===== src/rtl/ex_muldiv.sv =====
// Iterative MIPS multiply/divide unit for EX: owns HI/LO, decodes MULT/DIV/MFxx/MTxx.
// Fixed 33-cycle stall per mult/div (one shift-add or restoring step per BUSY cycle).
module ex_muldiv #(
  parameter logic [31:0] DIV0_LO = 32'hFFFF_FFFF
) (
  input  logic        clk,
  input  logic        reset,
  input  logic [31:0] instruction_EX,
  input  logic [31:0] Read_Data_1_EX,
  input  logic [31:0] Read_Data_2_EX,
  output logic        stall_req,
  output logic        busy,
  output logic [31:0] HI,
  output logic [31:0] LO,
  output logic [31:0] mf_data,
  output logic        mf_valid
);

  localparam logic [1:0] S_IDLE = 2'd0;
  localparam logic [1:0] S_BUSY = 2'd1;
  localparam logic [1:0] S_DONE = 2'd2;

  logic [1:0]  state;
  logic [4:0]  count;
  logic [31:0] acc_hi, acc_lo, opb, rs_raw, hi_q, lo_q;
  logic        op_div, neg_q, neg_r, div0;

  logic [5:0]  funct;
  logic        is_r, is_start, is_signed, is_mfhi, is_mflo, is_mthi, is_mtlo;
  logic        rs_neg, rt_neg;
  logic [31:0] abs_a, abs_b;

  assign funct     = instruction_EX[5:0];
  assign is_r      = (instruction_EX[31:26] == 6'd0);
  assign is_start  = is_r && (funct[5:2] == 4'b0110);
  assign is_signed = ~funct[0];
  assign is_mfhi   = is_r && (funct == 6'h10);
  assign is_mthi   = is_r && (funct == 6'h11);
  assign is_mflo   = is_r && (funct == 6'h12);
  assign is_mtlo   = is_r && (funct == 6'h13);

  assign rs_neg = is_signed && Read_Data_1_EX[31];
  assign rt_neg = is_signed && Read_Data_2_EX[31];
  assign abs_a  = rs_neg ? (32'd0 - Read_Data_1_EX) : Read_Data_1_EX;
  assign abs_b  = rt_neg ? (32'd0 - Read_Data_2_EX) : Read_Data_2_EX;

  logic unused_instr_bits;
  assign unused_instr_bits = ^instruction_EX[25:6];

  // One iteration: acc_hi is the running upper product / partial remainder,
  // acc_lo shifts out multiplier bits or dividend bits and shifts in quotient bits.
  logic [32:0] sum33, shifted, diff;
  logic [31:0] hi_nx, lo_nx, res_hi, res_lo;
  logic [63:0] prod;

  always_comb begin
    sum33   = {1'b0, acc_hi} + (acc_lo[0] ? {1'b0, opb} : 33'd0);
    shifted = {acc_hi, acc_lo[31]};
    diff    = shifted - {1'b0, opb};
    if (op_div) begin
      if (!diff[32]) begin
        hi_nx = diff[31:0];
        lo_nx = {acc_lo[30:0], 1'b1};
      end else begin
        hi_nx = shifted[31:0];
        lo_nx = {acc_lo[30:0], 1'b0};
      end
    end else begin
      hi_nx = sum33[32:1];
      lo_nx = {sum33[0], acc_lo[31:1]};
    end

    prod = {hi_nx, lo_nx};
    if (neg_q) prod = 64'd0 - prod;

    if (op_div) begin
      if (div0) begin
        res_hi = rs_raw;
        res_lo = DIV0_LO;
      end else begin
        res_hi = neg_r ? (32'd0 - hi_nx) : hi_nx;
        res_lo = neg_q ? (32'd0 - lo_nx) : lo_nx;
      end
    end else begin
      res_hi = prod[63:32];
      res_lo = prod[31:0];
    end
  end

  always_ff @(posedge clk or posedge reset) begin
    if (reset) begin
      state  <= S_IDLE;
      count  <= 5'd0;
      acc_hi <= 32'd0;
      acc_lo <= 32'd0;
      opb    <= 32'd0;
      rs_raw <= 32'd0;
      hi_q   <= 32'd0;
      lo_q   <= 32'd0;
      op_div <= 1'b0;
      neg_q  <= 1'b0;
      neg_r  <= 1'b0;
      div0   <= 1'b0;
    end else begin
      case (state)
        S_IDLE: begin
          if (is_start) begin
            acc_hi <= 32'd0;
            acc_lo <= abs_a;
            opb    <= abs_b;
            rs_raw <= Read_Data_1_EX;
            op_div <= funct[1];
            neg_q  <= rs_neg ^ rt_neg;
            neg_r  <= rs_neg;
            div0   <= funct[1] && (Read_Data_2_EX == 32'd0);
            count  <= 5'd0;
            state  <= S_BUSY;
          end else if (is_mthi) begin
            hi_q <= Read_Data_1_EX;
          end else if (is_mtlo) begin
            lo_q <= Read_Data_1_EX;
          end
        end
        S_BUSY: begin
          acc_hi <= hi_nx;
          acc_lo <= lo_nx;
          count  <= count + 5'd1;
          if (count == 5'd31) begin
            hi_q  <= res_hi;
            lo_q  <= res_lo;
            state <= S_DONE;
          end
        end
        // The finished instruction is still in EX here; it must not restart.
        S_DONE:  state <= S_IDLE;
        default: state <= S_IDLE;
      endcase
    end
  end

  assign busy      = (state != S_IDLE);
  assign stall_req = !reset && (((state == S_IDLE) && is_start) || (state == S_BUSY));
  assign HI        = hi_q;
  assign LO        = lo_q;
  assign mf_valid  = is_mfhi || is_mflo;
  assign mf_data   = is_mfhi ? hi_q : (is_mflo ? lo_q : 32'd0);

endmodule


===== config.mk =====
export PLATFORM = asap7
export DESIGN_NAME = ex_muldiv
export DESIGN_NICKNAME = d
export VERILOG_FILES = /design/src/rtl/ex_muldiv.sv
export SDC_FILE = /design/constraint.sdc
export NUM_CORES = 1
export LEC_CHECK = 0
export BUFFER_PORTS_ARGS = -buffer_cell BUFx2_ASAP7_75t_R
export CORE_UTILIZATION = 40
export CORNER = TC
export CTS_CLUSTER_DIAMETER = 15
export DETAILED_ROUTE_END_ITERATION = 12
export PLACE_DENSITY_LB_ADDON = 0.15
export SYNTH_ARGS = -nofsm -noshare
export SYNTH_HDL_FRONTEND = slang
export SYNTH_SLANG_ARGS = --single-unit

===== constraint.sdc =====
# times in ps, capacitances in fF
create_clock -name clk -period 1380 [get_ports clk]
set_clock_uncertainty 15 [all_clocks]
set_input_delay 276 -clock clk [delete_from_list [all_inputs] [get_ports clk]]
set_output_delay 276 -clock clk [all_outputs]
set_load 2 [all_outputs]

==> out/results.ini, run 1 <==
[status]
status = finished clean

[clock_network]
clk-insertion-delay-late_ps = 91
cts_tree = built
cts_num_sinks = 203
ctsResizeCount = 0
cts_setup_buffers = 0
ctsHoldBuffers = 0
cts-root-buf = BUFx8
cts_buffers = 17
h-tree-depth = 1
clkTransAtPathRegs_ps = 15
clk_path_buf_depth = 3

[setup_path]
reg2reg_depth = 18
timing.rr.start = opb[0]
cp_data_required_time_ps = 1428
crit_path_start_kind = register
cp_max_fo = 21
crit_path_end_kind = register
rr_endpoint = HI[15]
rrSetupSlack_ps = 440
critical_path_class = reg -> reg
crit_arrival_ps = 987

[final_layout]
fillers = 4345
drive_gt1_share_pct = 40.3
final-seq-area_sq_um = 77.0
n_antenna_cell = 0
final_cell_mix = AO21x1, AND2x2, DFFASRHQNx1, TIEHIx1, NAND2x1
fin_nets = 3019
final_common_cell = AO21x1
area_growth_syn_to_layout_pct = 6.87
utilization_pct = 43.3
multi_input_area_sq_um = 235

[grt]
grt_pass1_vias = 23500
grt_start_max_net_pins = 140
grt_pass1_wl_microns = 13900
grt_usage_pct = 11.4
grt_overflow_total = 0

[place]
dp_hpwl_microns = 7160
routabilityCongestion = 0.609
port_buffers = 176

[synth]
synthCells = 2711
synth_area_sq_um = 335
synth_cell_types = 41
synth_area_leaders = DFFASRHQNx1, XNOR2x2, AO21x1
yosys_warnings = 1
synth_area_per_cell_sq_um = 0.124
ys_async_sr_fraction_pct = 100
ys_ff_latch = 203
ys_seq_area_share_pct = 23.0
synth_top_area_share_pct = 23.0
synth-main-ff-cell = DFFASRHQNx1
yosys.area.top_type = DFFASRHQNx1

[floorplanning]
die_h_microns = 30.9
die_area_sq_um = 958
pin_count = 197
fp.dieW_microns = 30.9
start_util_pct = 40.5
rows = 106
core_sq_um = 827

[timing]
period_share_pct = 68.1
timing.hold.ws_ps = 43.0
final-setup-viol-count = 0
hold_viol = 0
rsz0062_at_grt = false
tightestPinTransition_ps = 317
fin_setup_tns_ps = 0
slew_headroom_pct = 1.08
slew_violations = 0
maxClockFrequency_mhz = 1060
fin_crit_ps = 940

[drt]
routedWlPerCell_microns = 2.98
postRouteWirelength_microns = 9530
via_count = 27200
dr_wl_m4_microns = 777
drc = 0
m2Wirelength_microns = 3830
drtAntennaViolNets = 0
drt_iter0_markers = 641
first_pass_iters = 4
viasPerCell = 8.50
route.m3.wl_microns = 4690

[min_path]
min_path_cells = 1
min_from = HI[15]
hold_path_end = HI[15]
hp-class = reg -> reg

[power]
vdd_drop_max_mv = 1.52
p_leak_nw = 296
power_density_nw_per_um2 = 4200

[run]
maxCapViolCount = 0

-- per-layer routing --
metal | up-vias | global-route usage (%)
M3 | 1610 | 23.8
M1 | 9791 | -
M6 | 0 | 0
M7 | - | 0
M2 | 15600 | 27.9
M5 | 2 | 1.77
M4 | 156 | 1.91
-- state kept, by name, indices dropped and copies added (netlist names), 2 cells and up --
name	cells
LO	32
acc_hi	32
opb	32
acc_lo	32
state	2
count	5
rs_raw	32
HI	32
-- stage by stage --
stage	total power (W)	setup slack (ps)	cell area, sq um	instances
6_report	0.00151	440	358	3195
5_1_grt	0.00156	415	358	3195
3_5_place_dp	0.00133	416	352	3166
2_1_floorplan	0.00120	112	344	2913
3_3_place_gp	0.00132	418	352	3166
4_1_cts	0.00150	446	358	3195
-- power breakdown --
part           switching (W)  total, W  internal, W
Sequential         0.0000763  0.000273     0.000197
Clock              0.0000790  0.000167    0.0000878
Combinational       0.000534   0.00107     0.000532
-- Yosys cell counts (all sizes together), types with 16 or more instances --
library cell and count:
OA31 18, OR4 29, AO22 18, AND4 40
AND3 135, AO32 38, NOR3 17, NAND2 191
AO211 16, DFFASRHQN 203, OAI21 58, NOR2 86
OA21 184, AO21 307, MAJ 24, OA211 142
OR2 60, XOR2 95, AND2 210, AO221 36
OR3 101, BUF 209, AO31 18, AOI21 45
INV 176, XNOR2 172
-- worst max path at each step --
stage | startpoint | endpoint | slack (ps) | cells after the start
after floorplan | reset | stall_req | 112 | 2
after global placement | Read_Data_2_EX[3] | opb[30] | 418 | 17
after detailed placement | Read_Data_2_EX[3] | opb[30] | 416 | 17
after CTS | opb[0] | HI[15] | 446 | 18
after global routing | opb[0] | HI[15] | 415 | 18
final | opb[0] | HI[15] | 440 | 18
-- cell type report --
| cell class | count | area share (%) |
|---|---|---|
| Tie cell | 203 | 2.48 |
| Clock buffer | 20 | 1.53 |
| Sequential cell | 203 | 21.5 |
| Clock inverter | 9 | 0.346 |
| Timing Repair Buffer | 196 | 4.18 |
| Multi-Input combinational cell | 2122 | 65.7 |
| Tap cell | 266 | 2.17 |
| Inverter | 176 | 2.17 |
-- worst max-delay path, cell delays in order (launching register included) --
cell and delay, ps:
DFFASRHQNx1 85, INVx1 44, AND2x2 30, FAx1 25, MAJx2 40, MAJx2 32, AO21x1 43, AOI211x1 74
OA21x2 79, XNOR2x2 75, AO221x1 60, AND3x1 53, AND3x1 48, AND4x1 59, OR2x2 31, XNOR2x2 35
AO21x1 19, OA211x2 39, OAI22x1 16
-- logic make-up (layout without fill, tap and decap cells) --
kind of cell,after synthesis,after routing,share of synthesized area [%]
buffers and inverters,385,401,6.87
adder cells (fa/ha/maj),26,26,1.06
AO/OA/AOI/OAI,939,939,32.1
flip-flops,203,203,23.0
other,1,203,0.0130
XOR/XNOR,267,267,12.8
AND/OR/NAND/NOR,890,890,24.2
Power figures use the tool's default switching activity.
==> run 2, diff against run 1 <==
==> constraint.sdc (replaced) <==
# times in ps, capacitances in fF
create_clock -name clk -period 750 [get_ports clk]
set_clock_uncertainty 15 [all_clocks]
set_input_delay 150 -clock clk [delete_from_list [all_inputs] [get_ports clk]]
set_output_delay 150 -clock clk [all_outputs]
set_load 2 [all_outputs]
==> out/results.ini, run 2 (synthesized netlist as in run 1, its figures left out) <==
[power]
p_sw_share_pct = 45.0
comb_power_share_pct = 73.9
vdd_drop_max_mv = 2.91
power_density_nw_per_um2 = 7810
clock_power_share_pct = 10.8
p_sw_w = 0.00130
p_leak_nw = 316
total_power_w = 0.00290
p_int_w = 0.00159
p_seq_share_pct = 15.3

[drt]
first_pass_iters = 4
drtAntennaViolNets = 0
drc = 0
via_count = 27700
routedWlPerCell_microns = 2.94
viasPerCell = 8.35
postRouteWirelength_microns = 9760
drt_iter0_markers = 587

[setup_path]
critical_path_class = reg -> reg
crit_path_end_kind = register
crit_path_start_kind = register
crit_arrival_ps = 786
cp_data_required_time_ps = 802
cp_max_fo = 8

[grt]
grt_pass1_vias = 24300
grt_usage_pct = 11.8
grt_start_max_net_pins = 93
grt_overflow_total = 0
grt_pass1_wl_microns = 14300

[clock_network]
cts_num_sinks = 203
cts-root-buf = BUFx8
clkTransAtPathRegs_ps = 16
cts_buffers = 17
clk_path_buf_depth = 3
h-tree-depth = 1
ctsHoldBuffers = 0
clk-insertion-delay-late_ps = 92
cts_tree = built

[final_layout]
final-seq-area_sq_um = 77.0
n_antenna_cell = 0
fillers = 4385
fin_nets = 3145
fin_area_sq_um = 371
multi_input_area_sq_um = 235
drive_gt1_share_pct = 42.9
final_cell_mix = AO21x1, AND2x2, DFFASRHQNx1, TIEHIx1, NAND2x1
final_common_cell = AO21x1
utilization_pct = 44.8
area_growth_syn_to_layout_pct = 10.6

[timing]
tightestPinTransition_ps = 247
period_share_pct = 97.9
fin_crit_ps = 734
maxClockFrequency_mhz = 1360
slew_headroom_pct = 22.7
final-setup-viol-count = 0
timing.hold.ws_ps = 43.4
slew_violations = 0
hold_viol = 0
rsz0062_at_grt = false

[floorplanning]
rows = 106
pin_count = 197
fp.dieW_microns = 30.9
die_h_microns = 30.9
start_util_pct = 40.5
core_sq_um = 827
die_area_sq_um = 958

[place]
routabilityCongestion = 0.617
dp_hpwl_microns = 7470
port_buffers = 176
place_area_sq_um = 362

[run]
maxCapViolCount = 0

[status]
status = finished clean

[min_path]
hp-class = reg -> reg

-- run 2: metrics by stage --
stage | worst slack (ps) | cells | setup TNS, ps
floorplan | -5.66 | 2913 | -5.66
global placement | -14.6 | 3283 | -30.5
detailed placement | -12.6 | 3283 | -26.9
CTS | 19.6 | 3312 | 0
global route | 0.301 | 3321 | 0
finish | 15.5 | 3321 | 0
-- run 2: path summary, 6_finish.rpt --
path,slack [ps],cells past startpoint,startpoint,endpoint
worst max register to register,16,17,acc_hi[17],HI[15]
worst min-delay path,43,1,HI[20],HI[20]
worst min register to register,43,1,HI[20],HI[20]
min in group asynchronous,54,2,reset,count[0]
max in group asynchronous,462,4,reset,rs_raw[2]
worst max-delay path,16,17,acc_hi[17],HI[15]
-- run 2: area by class of cell --
| cell class | count | share of cell area [%] |
|---|---|---|
| clock buffers | 21 | 1.52 |
| clock inverters | 8 | 0.429 |
| inverters | 176 | 2.11 |
| multi-input cells | 2122 | 63.5 |
| flip-flops and latches | 203 | 20.8 |
| well taps | 266 | 2.09 |
| tie cells | 203 | 2.39 |
| repair buffers | 322 | 7.21 |
-- run 2: metal layers --
layer / wire [microns] / global-route usage, % / up-vias
M1: - / - / 10000
M2: 3860 / 29.1 / 15800
M3: 4750 / 24.1 / 1737
M4: 931 / 1.99 / 129
M5: 216 / 1.73 / 2
M6: 0 / 0 / 2
M7: 0 / 0 / -
-- run 2: worst max-delay path: stages, from the launching register on --
cell and delay [ps]:
DFFASRHQNx1 88, XNOR2x2 48, AND2x2 26, AO32x1 40, AO221x1 44, AO211x2 39
AO21x1 47, BUFx3 38, AND3x1 26, OR4x1 24, AND3x4 35, AND3x2 39
AND4x2 52, OR2x2 27, XNOR2x2 34, AO21x1 19, OA211x2 41, OAI22x1 17
-- run 2: power groups by stage --
| stage | sequential [W] | clock, W | combinational, W |
|---|---|---|---|
| after floorplan | 0.000413 | 0 | 0.00179 |
| after global placement | 0.000450 | 0 | 0.00209 |
| after detailed placement | 0.000450 | 0 | 0.00210 |
| after CTS | 0.000445 | 0.000317 | 0.00210 |
| after global routing | 0.000448 | 0.000328 | 0.00222 |
| final | 0.000443 | 0.000313 | 0.00214 |
-- run 2: what timing repair did --
item | CTS | global route
setup endpoints to repair | 0 | 9
setup buffers | 0 | 8
resized for setup | 0 | 4
==> run 3, diff against run 2 <==
--- a/config.mk
+++ b/config.mk
@@ -5,6 +5,7 @@
 export SDC_FILE = /design/constraint.sdc
 export NUM_CORES = 1
 export LEC_CHECK = 0
+export ABC_AREA = 1
 export BUFFER_PORTS_ARGS = -buffer_cell BUFx2_ASAP7_75t_R
 export CORE_UTILIZATION = 40
 export CORNER = TC
==> out/results.ini, run 3 <==
[setup_path]
crit_path_start_kind = register
cp_data_required_time_ps = 802
cp_max_fo = 28
timing.rr.start = acc_lo[31]
rrSetupSlack_ps = 24
crit_arrival_ps = 778
reg2reg_depth = 23
critical_path_class = reg -> reg
crit_path_end_kind = register
rr_endpoint = HI[28]

[final_layout]
n_antenna_cell = 0
fillers = 5066
drive_gt1_share_pct = 21.6
fin_nets = 3597
area_growth_syn_to_layout_pct = 9.01
final_cell_mix = INVx1, NOR2x1, NAND2x1
final_common_cell = INVx1

[power]
p_int_w = 0.00172
p_sw_share_pct = 55.1
comb_power_share_pct = 77.6
p_seq_share_pct = 14.5
p_leak_nw = 297
p_sw_w = 0.00211
clock_power_share_pct = 7.9
vdd_drop_max_mv = 2.82
power_density_nw_per_um2 = 9890

[timing]
tightestPinTransition_ps = 330
timing.hold.ws_ps = 42.0
maxClockFrequency_mhz = 1380
rsz0062_at_grt = false
final-setup-viol-count = 0
slew_headroom_pct = -3.03
fin_crit_ps = 726
fin_setup_tns_ps = 0
period_share_pct = 96.8
slew_violations = 27
hold_viol = 0

[clock_network]
clkTransAtPathRegs_ps = 19
cts-root-buf = BUFx8
clk_path_buf_depth = 3
ctsResizeCount = 0
cts_num_sinks = 203
cts_setup_buffers = 0
h-tree-depth = 1
clk-insertion-delay-late_ps = 90
cts_tree = built
ctsHoldBuffers = 0
cts_buffers = 16

[drt]
postRouteWirelength_microns = 11700
via_count = 30100
first_pass_iters = 4
m2Wirelength_microns = 4850
drc = 0
drtAntennaViolNets = 0
dr_wl_m4_microns = 1540
route.m3.wl_microns = 5180
routedWlPerCell_microns = 3.10
viasPerCell = 7.97
drt_iter0_markers = 525

[place]
routabilityCongestion = 0.627
dp_hpwl_microns = 9460
port_buffers = 176

[synth]
ys_seq_area_share_pct = 21.6
synth_top_area_share_pct = 21.6
yosys_warnings = 1
synthCells = 3169
ys_ff_latch = 203
synth_common_cells = INVx1, NOR2x1, NAND2x1
synth-main-ff-cell = DFFASRHQNx1
synth_area_sq_um = 356
ys_async_sr_fraction_pct = 100
synth_area_leaders = DFFASRHQNx1, NOR2x1, NAND2x1
yosys.area.top_type = DFFASRHQNx1
synth.most_common_cell = INVx1
synth_area_per_cell_sq_um = 0.112
synth_cell_types = 45

[run]
maxCapViolCount = 0

[grt]
grt_overflow_total = 0
grt_pass1_vias = 25200
grt_usage_pct = 13.6
grt_pass1_wl_microns = 16500
grt_start_max_net_pins = 94

[floorplanning]
fp.dieW_microns = 31.8
start_util_pct = 40.2
core_sq_um = 885
pin_count = 197
die_h_microns = 31.8
die_area_sq_um = 1010
rows = 110

[status]
status = complete, but fails checks
violations = max-slew violations

[min_path]
hold_path_end = HI[8]
hp-class = reg -> reg
min_path_cells = 1
min_from = HI[8]

## run 3: power by group through the flow
stage | clock (W) | combinational (W) | sequential, W
global placement | 0 | 0.00294 | 0.000562
CTS | 0.000305 | 0.00296 | 0.000555
finish | 0.000304 | 0.00298 | 0.000556
global route | 0.000316 | 0.00309 | 0.000562
detailed placement | 0 | 0.00295 | 0.000562
floorplan | 0 | 0.00246 | 0.000541
## run 3: layout make-up
| type | instances | area [sq um] | area share, % |
|---|---|---|---|
| clock inverters | 8 | 1.28 | 0.330 |
| multi-input cells | 2335 | 246 | 63.3 |
| clock buffers | 20 | 5.44 | 1.40 |
| well taps | 276 | 8.05 | 2.07 |
| repair buffers | 257 | 20.7 | 5.34 |
| inverters | 481 | 21.3 | 5.49 |
| tie cells | 203 | 8.88 | 2.29 |
| flip-flops and latches | 203 | 77.0 | 19.8 |
## run 3: metrics by stage
| stage | setup slack [ps] | total power (W) | instance area [sq um] | cells | util, % |
|---|---|---|---|---|---|
| floorplan | 28.4 | 0.00301 | 365 | 3371 | - |
| global placement | 40.8 | 0.00350 | 382 | 3755 | 43.1 |
| detailed placement | 38.8 | 0.00351 | 382 | 3755 | 43.1 |
| CTS | 39.6 | 0.00382 | 388 | 3783 | 43.9 |
| global route | 3.90 | 0.00397 | 388 | 3783 | 43.9 |
| finish | 24.3 | 0.00384 | 388 | 3783 | 43.9 |
## run 3: how the worst max path moves through the flow
stage                     startpoint  endpoint  slack (ps)
final                     acc_lo[31]    HI[28]          24
after global routing      acc_lo[31]    HI[28]           4
after CTS                 acc_lo[31]    HI[22]          40
after detailed placement  acc_lo[31]    HI[28]          39
after global placement    acc_lo[31]    HI[31]          41
after floorplan                reset     HI[0]          28
## run 3: worst max-delay path: stages, from the launching register on
cell and delay, ps:
DFFASRHQNx1 62, INVx1 28, NOR2x1 22, FAx1 37, OAI21x1 21, AOI21x1 27
NAND2x1 16, AOI21x1 23, OAI21x1 28, NAND3x1 33, NAND2x2 28, BUFx10 39
NAND2x1 24, AOI21x1 31, INVx1 38, NOR2x1 30, NAND3x1 41, INVx2 17
NAND2x1 17, OAI21x1 14, OR2x2 30, AOI21x1 13, NOR2x1 25, OAI21x1 20
## run 3: routing by layer
| metal | track usage, % | up-vias | share of wire (%) |
|---|---|---|---|
| M1 | - | 10900 | - |
| M2 | 35.4 | 17100 | 41 |
| M3 | 25.2 | 2054 | 44 |
| M4 | 4.99 | 167 | 13 |
| M5 | 1.21 | 4 | 1.5 |
| M6 | 0 | 0 | 0.017 |
| M7 | 0 | - | 0 |
## run 3: cell families (layout without fill, tap and decap cells)
family / Yosys count / count (layout) / share of synthesized area, %
DFF: 203 / 203 / 21.6
buffers and inverters: 630 / 766 / 9.42
AOI/OAI and AO/OA: 1015 / 1015 / 31.2
other: 1 / 203 / 0.0123
and+or+nand+nor: 1160 / 1160 / 30.5
xor gates and xnor gates: 158 / 158 / 7.13
adders and majority gates: 2 / 2 / 0.115
